`src/rtl/dt_param.sv`:
```
// dt_param: two-pass (forward/backward raster) distance transform of a binary image,
// using the external result RAM as the only frame store.
module dt_param #(
    parameter int IMG_W  = 128,
    parameter int IMG_H  = 128,
    parameter int WORD_W = 16,
    parameter int DIST_W = 8,
    localparam int SA_W  = $clog2(IMG_W * IMG_H / WORD_W),
    localparam int RA_W  = $clog2(IMG_W * IMG_H)
) (
    input  logic              clk,
    input  logic              reset,
    input  logic              start,
    input  logic              metric,
    output logic              busy,
    output logic              done,
    output logic              sti_rd,
    output logic [SA_W-1:0]   sti_addr,
    input  logic [WORD_W-1:0] sti_di,
    output logic              res_wr,
    output logic              res_rd,
    output logic [RA_W-1:0]   res_addr,
    output logic [DIST_W-1:0] res_do,
    input  logic [DIST_W-1:0] res_di
);
    localparam int XW = $clog2(IMG_W);
    localparam int WB = $clog2(WORD_W);
    localparam logic [RA_W-1:0] ROW = RA_W'(IMG_W);
    localparam logic [DIST_W-1:0] DMAX = '1;
    localparam logic [DIST_W-1:0] ONE = DIST_W'(1);

    typedef enum logic [2:0] {IDLE, LOAD, FWD, BWD, FIN} state_t;
    typedef enum logic [1:0] {PH_C, PH_X, PH_L, PH_W} phase_t;

    state_t state_q, state_d;
    phase_t ph_q, ph_d;
    logic [RA_W-1:0] pix_q, pix_d, la;
    logic [WORD_W-1:0] sh_q, sh_d;
    logic metric_q, metric_d;
    logic [DIST_W-1:0] ctr_q, ctr_d, pa_q, pa_d, pb_q, pb_d, pc_q, pc_d;
    logic pass, bwd, chess, row0, col0, coln, need_x, need_l, inner, fg, last, wend;
    logic [DIST_W-1:0] m, inc, result;

    function automatic logic [DIST_W-1:0] dmin(input logic [DIST_W-1:0] a, input logic [DIST_W-1:0] b);
        return a < b ? a : b;
    endfunction

    // Each pass walks a logical raster; the backward pass mirrors it by inverting the address,
    // so its E/SE/S/SW neighbours become the same W/NW/N/NE window as the forward pass.
    always_comb begin
        pass   = state_q == FWD || state_q == BWD;
        bwd    = state_q == BWD;
        chess  = !metric_q;
        row0   = pix_q < ROW;
        col0   = pix_q[XW-1:0] == '0;
        coln   = &pix_q[XW-1:0];
        need_x = chess && !row0 && col0;
        need_l = !row0 && !(chess && coln);
        inner  = need_l && !col0;
        last   = &pix_q;
        wend   = ((pix_q + 1'b1) & RA_W'(WORD_W - 1)) == '0;
        fg     = ctr_q != '0;
        m      = chess ? dmin(dmin(pa_q, pb_q), dmin(pc_q, res_di)) : dmin(pa_q, res_di);
        inc    = m == DMAX ? DMAX : m + ONE;
        result = !inner ? ONE : bwd ? dmin(ctr_q, inc) : inc;
        la     = ph_q == PH_X ? pix_q - ROW : ph_q == PH_L ? pix_q - ROW + RA_W'(chess) : pix_q;
        busy     = state_q != IDLE;
        done     = state_q == FIN;
        sti_rd   = state_q == LOAD && ph_q == PH_C;
        res_rd   = pass && (ph_q == PH_C || ph_q == PH_X || (ph_q == PH_L && need_l));
        res_wr   = ph_q == PH_W && (state_q == LOAD || (pass && fg));
        sti_addr = sti_rd ? SA_W'(pix_q >> WB) : '0;
        res_addr = (res_rd || res_wr) ? (bwd ? ~la : la) : '0;
        res_do   = !res_wr ? '0 : state_q == LOAD ? DIST_W'(sh_q[WORD_W-1]) : result;
        state_d  = state_q;
        ph_d     = ph_q;
        pix_d    = pix_q;
        sh_d     = sh_q;
        metric_d = metric_q;
        ctr_d    = ctr_q;
        pa_d     = pa_q;
        pb_d     = pb_q;
        pc_d     = pc_q;
        case (state_q)
            IDLE: if (start) begin
                state_d  = LOAD;
                ph_d     = PH_C;
                pix_d    = '0;
                metric_d = metric;
            end
            LOAD: case (ph_q)
                PH_C: ph_d = PH_X;
                PH_X: begin
                    sh_d = sti_di;
                    ph_d = PH_W;
                end
                default: begin
                    sh_d    = sh_q << 1;
                    pix_d   = pix_q + 1'b1;
                    ph_d    = wend ? PH_C : PH_W;
                    state_d = last ? FWD : LOAD;
                end
            endcase
            FWD, BWD: case (ph_q)
                PH_C: ph_d = need_x ? PH_X : PH_L;
                PH_X: begin
                    ctr_d = res_di;
                    ph_d  = PH_L;
                end
                PH_L: begin
                    ctr_d = need_x ? ctr_q : res_di;
                    pc_d  = need_x ? res_di : pc_q;
                    ph_d  = PH_W;
                end
                default: begin
                    pa_d  = fg ? result : '0;
                    pb_d  = pc_q;
                    pc_d  = res_di;
                    pix_d = pix_q + 1'b1;
                    ph_d  = PH_C;
                    state_d = !last ? state_q : bwd ? FIN : BWD;
                end
            endcase
            default: state_d = IDLE;
        endcase
    end

    always_ff @(posedge clk or negedge reset) begin
        if (!reset) begin
            state_q  <= IDLE;
            ph_q     <= PH_C;
            pix_q    <= '0;
            sh_q     <= '0;
            metric_q <= 1'b0;
            ctr_q    <= '0;
            pa_q     <= '0;
            pb_q     <= '0;
            pc_q     <= '0;
        end else begin
            state_q  <= state_d;
            ph_q     <= ph_d;
            pix_q    <= pix_d;
            sh_q     <= sh_d;
            metric_q <= metric_d;
            ctr_q    <= ctr_d;
            pa_q     <= pa_d;
            pb_q     <= pb_d;
            pc_q     <= pc_d;
        end
    end
endmodule

```
`config.mk`:
```
export PLATFORM = asap7
export DESIGN_NAME = dt_param
export DESIGN_NICKNAME = d
export VERILOG_FILES = /design/src/rtl/dt_param.sv
export SDC_FILE = /design/constraint.sdc
export NUM_CORES = 1
export LEC_CHECK = 0
export ABC_AREA = 0
export BUFFER_PORTS_ARGS = -buffer_cell BUFx3_ASAP7_75t_R
export CORE_MARGIN = 2
export CORE_UTILIZATION = 40
export CORNER = TC
export DETAILED_ROUTE_END_ITERATION = 12
export MAX_ROUTING_LAYER = M5
export PLACE_DENSITY_LB_ADDON = 0.15
export SLEW_MARGIN = 25
export SYNTH_ARGS = -nofsm -noshare
export SYNTH_HDL_FRONTEND = slang
export SYNTH_SLANG_ARGS = --single-unit
```
`constraint.sdc`:
```
# times in ps, capacitances in fF
create_clock -name clk -period 1380 [get_ports clk]
set_input_delay 69 -clock clk [delete_from_list [all_inputs] [get_ports clk]]
set_output_delay 69 -clock clk [all_outputs]
set_load 0.5 [all_outputs]
```
==> run metrics, run 1 <==
wire length per cell 2.33 um; Warnings, synthesis 1; Layout Area Growth over Synthesis 10.9%; pin count of the biggest net entering global routing 69; Worst Skew slightly above 5 ps; clk sink count a little under 70; vias after detailed routing 6619; slowest cell delay on critical path 84 ps; critical-path cell list XNOR2x2 > AND2x2 > AO32x1 > AO22x1 > OR4x1 > MAJx2 > MAJx2 > AO21x1 > AND4x2 > OR3x1 > OR4x1 > OA21x2 > XNOR2x2 > AOI221x1 > AO221x1 > OR4x1 > AO21x1 > OA211x2 > BUFx3; Fin. Hold Viols 0; minimum clock period 931 ps; Seq cells post-synth 68; DRC violations left 0; Top cell by count, worst path OR4x1; vias in the first global route between 5000 and 6000; CTS buffer count 9; Yosys top cell by area DFFASRHQNx1; CP delay by family, top compound AO/OA/AOI/OAI gates; Setup WS post-layout ~450 ps; Leak Pwr 0.0814 uW; power per cell area ~2500 nW/um^2; Slowest cell on crit path DFFASRHQNx1; ranking of synthesized cells by area DFFASRHQNx1, NAND2x1, XNOR2x2; Final nets a little under 800; Initial Util between 40 and 50%; CTS Buffer Depth 2; GP Congestion about 0.64; io pins 65; Rel. slew slack 46.0%; Filler cells approximately 1100; Synth top area share between 20 and 30%; core area 215 um^2; cells after synthesis between 600 and 700; post-place setup slack 530 ps; Buf+Inv Stages, Crit Path 1; H-tree Lvls 3; Die Y between 15 and 20 um; outcome completed; root buf cell BUFx4; DRT Pass-1 Iters 4; most frequent cells in the layout DFFASRHQNx1, TIEHIx1, BUFx3; required time worst endpoint between 1000 and 1500 ps; antenna-violating nets left 0; Worst Path Max Fanout 12; RSZ-0062 raised after global routing false; Worst Tran Pin Value around 170 ps; first-pass GRT wire length 3130 um; Clock Latency Late Sink between 60 and 70 ps; DRT Wirelength approximately 2000 um; Setup Crit Path Kind flop to output pin; die area ~350 um^2; post-synth cell types 52; vias per cell between 7 and 8; maxcap violations 0; TNS Setup 0 ps; Worst-path clk slew 24 ps; starting DRC count in detailed routing approximately 210; crit end category output pin; post-CTS setup buffer count 0; Fmax achieved 1070 MHz; final worst path period share between 60% and 70%; grt ovf 0; Syn Std Cell Area 87.7 um^2; Seq/Total Area, Yosys around 29%; TritonCTS clock tree built; ant diodes 0; Startpoint Class flop; max-slew violation count 0; VDD IR max roughly 0.74 mV; crit path DAT between 800 and 900 ps; hpwl dp 1580 um; FP Rows 54; worst min path class input port to asynchronous set/reset pin; IO buf count 64; GRT Util Overall under 10%; layout cell share with drive strength beyond 1 between 30% and 40%; Die X 18.8 um; Setup violations, final 0; post-synthesis average cell area around 0.13 um^2
[report_power, final]
group | internal [uW] | switching, uW | total (uW)
clock network | 21.0 | 23.2 | 44.2
logic | 67.7 | 51.4 | 119
registers | 56.6 | 18.4 | 75.0
[Yosys cell counts (all sizes together)]
cell,number
OA222,1
AOI21,32
OR5,5
NAND2,64
XNOR2,39
AND5,3
AO32,8
OR3,33
AND2,33
OA21,29
AO31,1
BUF,49
XOR2,7
AO21,50
OAI21,8
TIEHI,1
AO211,3
DFFASRHQN,68
OA22,2
OA211,28
MAJ,6
AOI22,4
OAI22,4
AND3,41
OR2,21
AOI221,2
OR4,7
OA31,1
NOR3,6
NOR2,36
AND4,13
AO22,9
INV,43
AOI211,4
AO221,6
[stage by stage]
| stage | hold WS [ps] | std cells | power (uW) | area, um^2 | utilization (%) |
|---|---|---|---|---|---|
| after floorplan | 47.8 | 734 | 174 | 90.6 | - |
| after global placement | 56.7 | 857 | 195 | 94.7 | 44.1 |
| after detailed placement | 57.6 | 857 | 195 | 94.7 | 44.1 |
| after CTS | 20.3 | 873 | 239 | 96.6 | 44.9 |
| after global routing | 10.6 | 876 | 248 | 97.3 | 45.3 |
| final | 14.3 | 876 | 238 | 97.3 | 45.3 |
[final cells by class]
class	count	area, um^2	area share (%)
clock buffer	12	1.47	1.51
clock inverter	4	0.365	0.375
inverter	43	1.88	1.93
multi-input combinational	506	55.4	56.9
sequential	68	25.8	26.5
tap	108	3.15	3.24
tie	68	2.97	3.06
timing repair buffer	67	6.31	6.49
[registers in the layout, indices dropped and copies added (netlist names)]
| name | cells |
|---|---|
| pc_q | 8 |
| sh_q | 16 |
| ctr_q | 8 |
| pix_q | 14 |
| pa_q | 8 |
| pb_q | 8 |
| ph_q | 2 |
| state_q | 3 |
| metric_q | 1 |
[path summary, 6_finish.rpt]
path	startpoint	to	slack [ps]	cells after the start
worst min register to register	sh_q[9]$_DFFE_PN0P_	sh_q[9]$_DFFE_PN0P_	56	1
min in group clk	sti_di[0]	sh_q[0]$_DFFE_PN0P_	22	2
max in group asynchronous	reset	pb_q[4]$_DFFE_PN0P_	1261	4
worst max register to register	pb_q[6]$_DFFE_PN0P_	pa_q[2]$_DFFE_PN0P_	603	18
worst min-delay path	reset	ctr_q[5]$_DFFE_PN0P_	14	2
worst max-delay path	pb_q[6]$_DFFE_PN0P_	res_do[0]	449	19
[routing by layer]
layer / vias up / track usage [%] / wire length (um)
M7: - / - / 0
M6: 0 / - / 0
M5: 0 / 1.96 / 75
M4: 57 / 2.12 / 190
M3: 402 / 13.6 / 970
M2: 3702 / 16.2 / 801
M1: 2458 / - / -
[kinds of logic after synthesis]
family                   count (synthesis)  synth area share (%)
flip-flops                              68                  29.4
XOR/XNOR                                46                  8.51
AO/OA/AOI/OAI                          192                  25.3
other                                    1                0.0499
adder cells (fa/ha/maj)                  6                 0.898
buffers and inverters                   92                  7.45
AND/OR/NAND/NOR                        262                  28.4
[worst reg2reg max path, stage delays in order (launching register included)]
cell         delay [ps]
DFFASRHQNx1          84
XNOR2x2              47
AND2x2               20
AO32x1               63
AO22x1               44
OR4x1                39
MAJx2                29
MAJx2                28
AO21x1               40
AND4x2               35
OR3x1                43
OR4x1                42
OR4x1                40
AO21x1               23
AOI221x1             21
AO221x1              65
NOR2x2               36
OR3x1                39
AO32x1               35
[what timing repair did]
item | 4_1_cts | 5_1_grt
resized for setup | 0 | 0
hold buffers | 0 | 1
setup endpoints to repair | 0 | 0
endpoints found under the hold margin | 0 | 14
Note: power is estimated with default switching activity, not from simulation.
==> inputs of run 2 (changes only) <==
- ABC_AREA: 0 -> 1
- clock period: 1380 -> 880 ps (I/O delays scaled with it)
==> run metrics, run 2 <==
outcome completed (unchanged); power per cell area 3770 nW/um^2 (was 2450 nW/um^2); Most flops, register sh_q (unchanged); synth cell count leaders NOR2x1, AOI21x1, INVx1 (was DFFASRHQNx1, NAND2x1, AO21x1); wire length per cell 2.14 um (was 2.33 um); routed wl M3 1270 um (was 970 um); vias after detailed routing 7852 (was 6619); DRT Wirelength 2460 um (was 2040 um); H-tree Lvls 3 (unchanged); crit path launch pc_q[5]$_DFFE_PN0P_ (was pb_q[6]$_DFFE_PN0P_); io pins 65 (unchanged); fin util 46.4% (was 45.3%); Clk pwr share 15.5% (was 18.5%); ant diodes 0 (unchanged); worst r2r src pc_q[5]$_DFFE_PN0P_ (was pb_q[6]$_DFFE_PN0P_); Fmax achieved between 1000 and 1500 MHz; ranking of synthesized cells by area DFFASRHQNx1, AOI21x1, NOR2x1 (was DFFASRHQNx1, NAND2x1, XNOR2x2); worst min path class input port to flop (was input port to asynchronous set/reset pin); Synth top area share 24.5% (was 29.4%); Worst Path Max Fanout 13 (was 12); compound-cell area share of the yosys netlist 31.8% (was 25.3%); Final Power 451 uW (was 238 uW); Clock Latency Late Sink 66 ps (was 65 ps); antenna-violating nets left 0 (unchanged); DRT Pass-1 Iters 4 (unchanged); Async SR Flop Fraction 100% (unchanged); IO buf count 64 (unchanged); Worst Tran Pin Value 193 ps (was 173 ps); placed insts 1094 (was 857); maxcap violations 0 (unchanged); CTS Buffer Depth 2 (unchanged); cells after synthesis 882 (was 667); Die X 20.2 um (was 18.8 um); core area 257 um^2 (was 215 um^2); most frequent cells in the layout NOR2x1, AOI21x1, INVx1, BUFx3, NAND2x1 (was DFFASRHQNx1, TIEHIx1, BUFx3); required time worst endpoint 836 ps (was 1311 ps); Seq cells post-synth 68 (unchanged); Hold Startpoint res_di[6]; most common cell after layout, fill and taps aside NOR2x1; crit end category output pin (unchanged); Rel. slew slack 39.8% (was 46.0%); Setup Crit Path Kind flop to output pin (unchanged); Final nets 1051 (was 791); Int Power 241 uW (was 145 uW); TNS Setup 0 ps (unchanged); sequential share of power 24.1% (was 31.5%); first-pass GRT wire length 3860 um (was 3130 um); Seq/Total Area, Yosys 24.5% (was 29.4%); FP Rows 59 (was 54); VDD IR max 1.22 mV (was 0.737 mV); WL M2 966 um (was 801 um); hpwl dp 1910 um (was 1580 um); Logic pwr share 60.4% (was 50.0%); RSZ-0062 raised after global routing false (unchanged); final worst path period share between 90% and 100%; count leader, synth NOR2x1 (was DFFASRHQNx1); layout cell share with drive strength beyond 1 22.2% (was 35.8%); Fin. Hold Viols 0 (unchanged); GRT Util Overall 9.50% (was 9.03%); number of flip-flops in the largest register 16 (unchanged); Die Y 20.2 um (was 18.8 um); GP Congestion 0.626 (was 0.640); Worst Skew 4.99 ps (was 5.03 ps); Initial Util 40.9% (was 40.8%); minimum clock period about 840 ps; Setup violations, final 0 (unchanged); vias per cell 6.85 (was 7.56); M4 Routed Length 152 um (was 190 um); starting DRC count in detailed routing 119 (was 213); simple-gate share of the synthesized area 28.0% (was 28.4%); vias in the first global route 7253 (was 5906); Layout Area Growth over Synthesis 13.5% (was 10.9%); DR top layer M5 (unchanged); Syn Std Cell Area 105 um^2 (was 87.7 um^2); post-synthesis average cell area 0.119 um^2 (was 0.132 um^2); die area 409 um^2 (was 354 um^2); grt ovf 0 (unchanged); Synth Flop Type DFFASRHQNx1 (unchanged); xor and xnor fraction of the mapped netlist area 7.37% (was 8.51%); CTS buffer count 9 (unchanged); Yosys top cell by area DFFASRHQNx1 (unchanged); pin count of the biggest net entering global routing 45 (was 69); Psw 209 uW (was 93.0 uW); switching fraction of total power 46.5% (was 39.0%); Warnings, synthesis 1 (unchanged); crit path DAT 796 ps (was 862 ps); DRC violations left 0 (unchanged); adder and majority cell fraction of the synthesized area 0.125% (was 0.898%); Worst-path clk slew 23 ps (was 24 ps); TritonCTS clock tree built (unchanged); largest registers sh_q (16), pix_q (14) (unchanged); Startpoint Class flop (unchanged); largest family of logic cells by synthesized area compound AO/OA/AOI/OAI gates (was simple AND/OR/NAND/NOR gates); final cell count without fillers 1146 (was 876); max-slew violation count 0 (unchanged); root buf cell BUFx4 (unchanged); clk sink count 68 (unchanged); Leak Pwr 0.106 uW (was 0.0814 uW); Hold Slack 5.10 ps (was 14.3 ps); post-synth cell types 39 (was 52)
## run 2: cell types whose count changed after synthesis, moves of 22 or more
cell,before,now
OA211x2,28,5
AOI21x1,32,113
NAND2x1,63,85
INVx1,43,96
XOR2x2,6,40
AO21x1,46,79
NOR2x1,34,117
OAI21x1,8,76
XNOR2x2,34,4
## run 2: area by class of cell
class,instances,area (um^2)
clock buffers,12,1.40
tie cells,68,2.97
fillers,1467,138
flip-flops and latches,68,25.8
multi-input cells,666,70.9
clock inverters,4,0.365
repair buffers,110,10.1
well taps,118,3.44
inverters,100,4.49
## run 2: final timing paths
kind | endpoint | slack (ps) | depth (start not counted)
max in group asynchronous | pix_q[13]$_DFFE_PN0P_ | 762 | 4
worst min register to register | sh_q[10]$_DFFE_PN0P_ | 67 | 2
worst max-delay path | res_do[1] | 40 | 25
min in group asynchronous | pb_q[5]$_DFFE_PN0P_ | 11 | 3
worst min-delay path | pc_q[6]$_DFFE_PN0P_ | 5 | 2
worst max register to register | pa_q[7]$_DFFE_PN0P_ | 148 | 24
## run 2: kinds of logic (layout without fill, tap and decap cells)
group           count (synthesis)  count (layout)
xor+xnor                       48              48
compound gates                302             302
fa+ha+maj                       1               1
buf+inv                       147             226
flops                          68              68
other cells                     1              68
simple gates                  315             315
## run 2: power by group through the flow
stage / clock network (uW) / registers (uW) / logic [uW]
3_5_place_dp: 0 / 111 / 269
5_1_grt: 74.2 / 110 / 288
6_report: 69.8 / 109 / 272
4_1_cts: 71.3 / 109 / 270
3_3_place_gp: 0 / 111 / 268
2_1_floorplan: 0 / 108 / 230
## run 2: what timing repair did
item	CTS	global route
pin swaps	2	2
setup buffers	9	18
endpoints found under the setup margin	8	8
hold endpoints to repair	25	1
hold buffers	4	1
resized for setup	0	2
## run 2: stage by stage
| step | setup WS (ps) | cell area [um^2] |
|---|---|---|
| floorplan | 190 | 108 |
| global placement | 68.4 | 114 |
| detailed placement | 58.5 | 114 |
| CTS | 3.63 | 117 |
| global route | 0.719 | 119 |
| finish | 39.7 | 119 |
## run 2: worst max-delay path, cell delays in order, from the launching register on
cell,delay (ps)
DFFASRHQNx1,88
XOR2x2,41
NAND2x1,18
NOR2x2,20
NAND2x2,44
AND2x4,41
AOI21x1,27
XOR2x2,43
NAND2x1,11
NOR2x1,12
AOI21x1,26
BUFx3,34
NAND2x1,14
AOI21x1,22
NAND2x2,21
NOR2x1,18
NAND2x2,37
OAI21x1,33
OR2x2,33
AOI21x1,19
INVx2,10
OAI21x1,21
NOR2x2,31
OAI21x1,25
NOR2x1,14
BUFx3,19
## run 2: per-layer routing
layer  global-route usage (%)  vias to the layer above
M4                       2.06                       44
M6                          -                        0
M7                          -                        -
M1                          -                     3123
M5                       1.79                        0
M2                       16.1                     4417
M3                       15.3                      268
==> inputs of run 3 (changes only) <==
- CORE_ASPECT_RATIO: default -> 0.75
==> run metrics, run 3 (synthesis results as in run 2) <==
outcome completed (unchanged); ant diodes 0 (unchanged); most frequent cells in the layout NOR2x1, AOI21x1, BUFx3 (was NOR2x1, AOI21x1, INVx1, BUFx3, NAND2x1); TNS Setup 0 ps (unchanged); core area 257 um^2 (about the same); vias per cell 7.20 (was 6.85); Setup violations, final 0 (unchanged); crit end category output pin (unchanged); Worst Path Max Fanout 10 (was 13); Startpoint Class flop (unchanged); final worst path period share 95.9% (was 95.5%); M4 Routed Length 257 um (was 152 um); Die Y 18.1 um (was 20.2 um); Leak Pwr 0.106 uW (about the same); crit path DAT 800 ps (was 796 ps); number of flip-flops in the largest register 16 (unchanged); Worst-path clk slew 22 ps (was 23 ps); WL M2 1200 um (was 966 um); max-slew violation count 0 (unchanged); VDD IR max 1.20 mV (was 1.22 mV); fin area 119 um^2 (about the same); DRT Pass-1 Iters 4 (unchanged); Final Power 451 uW (about the same); Die X 22.7 um (was 20.2 um); maxcap violations 0 (unchanged); die area 410 um^2 (was 409 um^2); Worst Skew 4.16 ps (was 4.99 ps); Layout Area Growth over Synthesis 12.8% (was 13.5%); minimum clock period 844 ps (was 840 ps); largest registers sh_q (16), pix_q (14) (unchanged); Rel. slew slack 37.2% (was 39.8%); Worst Tran Pin Value 201 ps (was 193 ps); Initial Util 41.0% (was 40.9%); Filler cells 1439 (was 1467); vias after detailed routing 8121 (was 7852); starting DRC count in detailed routing 128 (was 119); DRT Wirelength 2580 um (was 2460 um); Seq. cell area 25.8 um^2 (unchanged); fin util 46.3% (was 46.4%); Hold Crit Depth 2 (unchanged); worst min path class input port to flop (unchanged); hpwl dp 2030 um (was 1910 um); vias in the first global route 6966 (was 7253); Clock Latency Late Sink 65 ps (was 66 ps); CTS Buffer Depth 2 (unchanged); Setup Crit Path Kind flop to output pin (unchanged); R2R depth 28 (was 24); GP Congestion 0.628 (was 0.626); layout cell share with drive strength beyond 1 22.0% (was 22.2%); routed wl M3 1050 um (was 1270 um); area of the multi-input gates 70.9 um^2 (unchanged); TritonCTS clock tree built (unchanged); required time worst endpoint 836 ps (about the same); CTS buffer count 9 (unchanged); FP Rows 51 (was 59); GRT Util Overall 9.86% (was 9.50%); root buf cell BUFx4 (unchanged); Final nets 1049 (was 1051); antenna-violating nets left 0 (unchanged); Most flops, register sh_q (unchanged); grt ovf 0 (unchanged); most common cell after layout, fill and taps aside NOR2x1 (unchanged); io pins 65 (unchanged); RSZ-0062 raised after global routing false (unchanged); clk sink count 68 (unchanged); pin count of the biggest net entering global routing 54 (was 45); wire length per cell 2.29 um (was 2.14 um); Fmax achieved 1180 MHz (was 1190 MHz); IO buf count 64 (unchanged); H-tree Lvls 3 (unchanged); DRC violations left 0 (unchanged); Fin. Hold Viols 0 (unchanged); Area after DPL 113 um^2 (was 114 um^2); first-pass GRT wire length 3920 um (was 3860 um); power per cell area 3800 nW/um^2 (was 3770 nW/um^2)
[run 3: final cells by class]
| type | count | area share (%) |
|---|---|---|
| Multi-Input combinational cell | 666 | 59.7 |
| Sequential cell | 68 | 21.7 |
| Timing Repair Buffer | 108 | 8.28 |
| Inverter | 100 | 3.79 |
| Tap cell | 102 | 2.50 |
| Tie cell | 68 | 2.50 |
| Clock buffer | 14 | 1.39 |
| Clock inverter | 2 | 0.147 |
[run 3: metal layers]
layer | vias up | share of wire (%) | GRT usage, %
M5 | 0 | 2.8 | 1.50
M4 | 60 | 10 | 2.49
M1 | 3115 | - | -
M3 | 421 | 41 | 12.3
M2 | 4525 | 47 | 21.0
M7 | - | 0 | -
M6 | 0 | 0 | -
[run 3: stage by stage]
step                setup slack [ps]  instances  hold slack [ps]
CTS                             15.2       1104             1.64
finish                          36.0       1128             5.33
detailed placement              60.4       1077             47.9
floorplan                        190        949             22.8
global route                    1.07       1128            0.222
global placement                67.1       1077             47.6
[run 3: path summary, 6_finish.rpt]
path,from,to,slack [ps]
worst max-delay path,pb_q[5]$_DFFE_PN0P_,res_do[3],36
worst min-delay path,res_di[2],pc_q[2]$_DFFE_PN0P_,5
worst max register to register,pb_q[5]$_DFFE_PN0P_,pa_q[5]$_DFFE_PN0P_,142
worst min register to register,sh_q[13]$_DFFE_PN0P_,sh_q[13]$_DFFE_PN0P_,67
max in group asynchronous,reset,pc_q[2]$_DFFE_PN0P_,793
min in group asynchronous,reset,sh_q[8]$_DFFE_PN0P_,13
[run 3: repair_timing]
| item | CTS | global route |
|---|---|---|
| hold buffers | 2 | 0 |
| endpoints found under the setup margin | 8 | 8 |
| pin swaps | 2 | 1 |
| gates resized for setup | 0 | 3 |
| endpoints found under the hold margin | 15 | 0 |
| setup buffers | 9 | 22 |
[run 3: critical path: stages (launching register included)]
cell	delay, ps
DFFASRHQNx1	74
INVx1	31
NAND2x1	21
AOI21x1	15
OAI21x1	40
INVx4	25
BUFx6f	28
AOI21x1	14
NOR2x1	27
XOR2x2	41
NAND2x1	10
OAI21x1	16
AOI21x1	32
BUFx3	33
NAND2x1	13
AOI21x1	23
NAND2x2	22
NOR2x1	18
NAND2x2	37
OAI21x1	34
OR2x2	33
AOI21x1	19
INVx2	10
OAI21x1	21
NOR2x2	30
OAI21x1	24
NOR2x1	14
BUFx3	20
[run 3: power by group]
group / internal (uW) / switching, uW
clock: 34.9 / 35.5
sequential: 93.7 / 15.4
combinational: 114 / 158
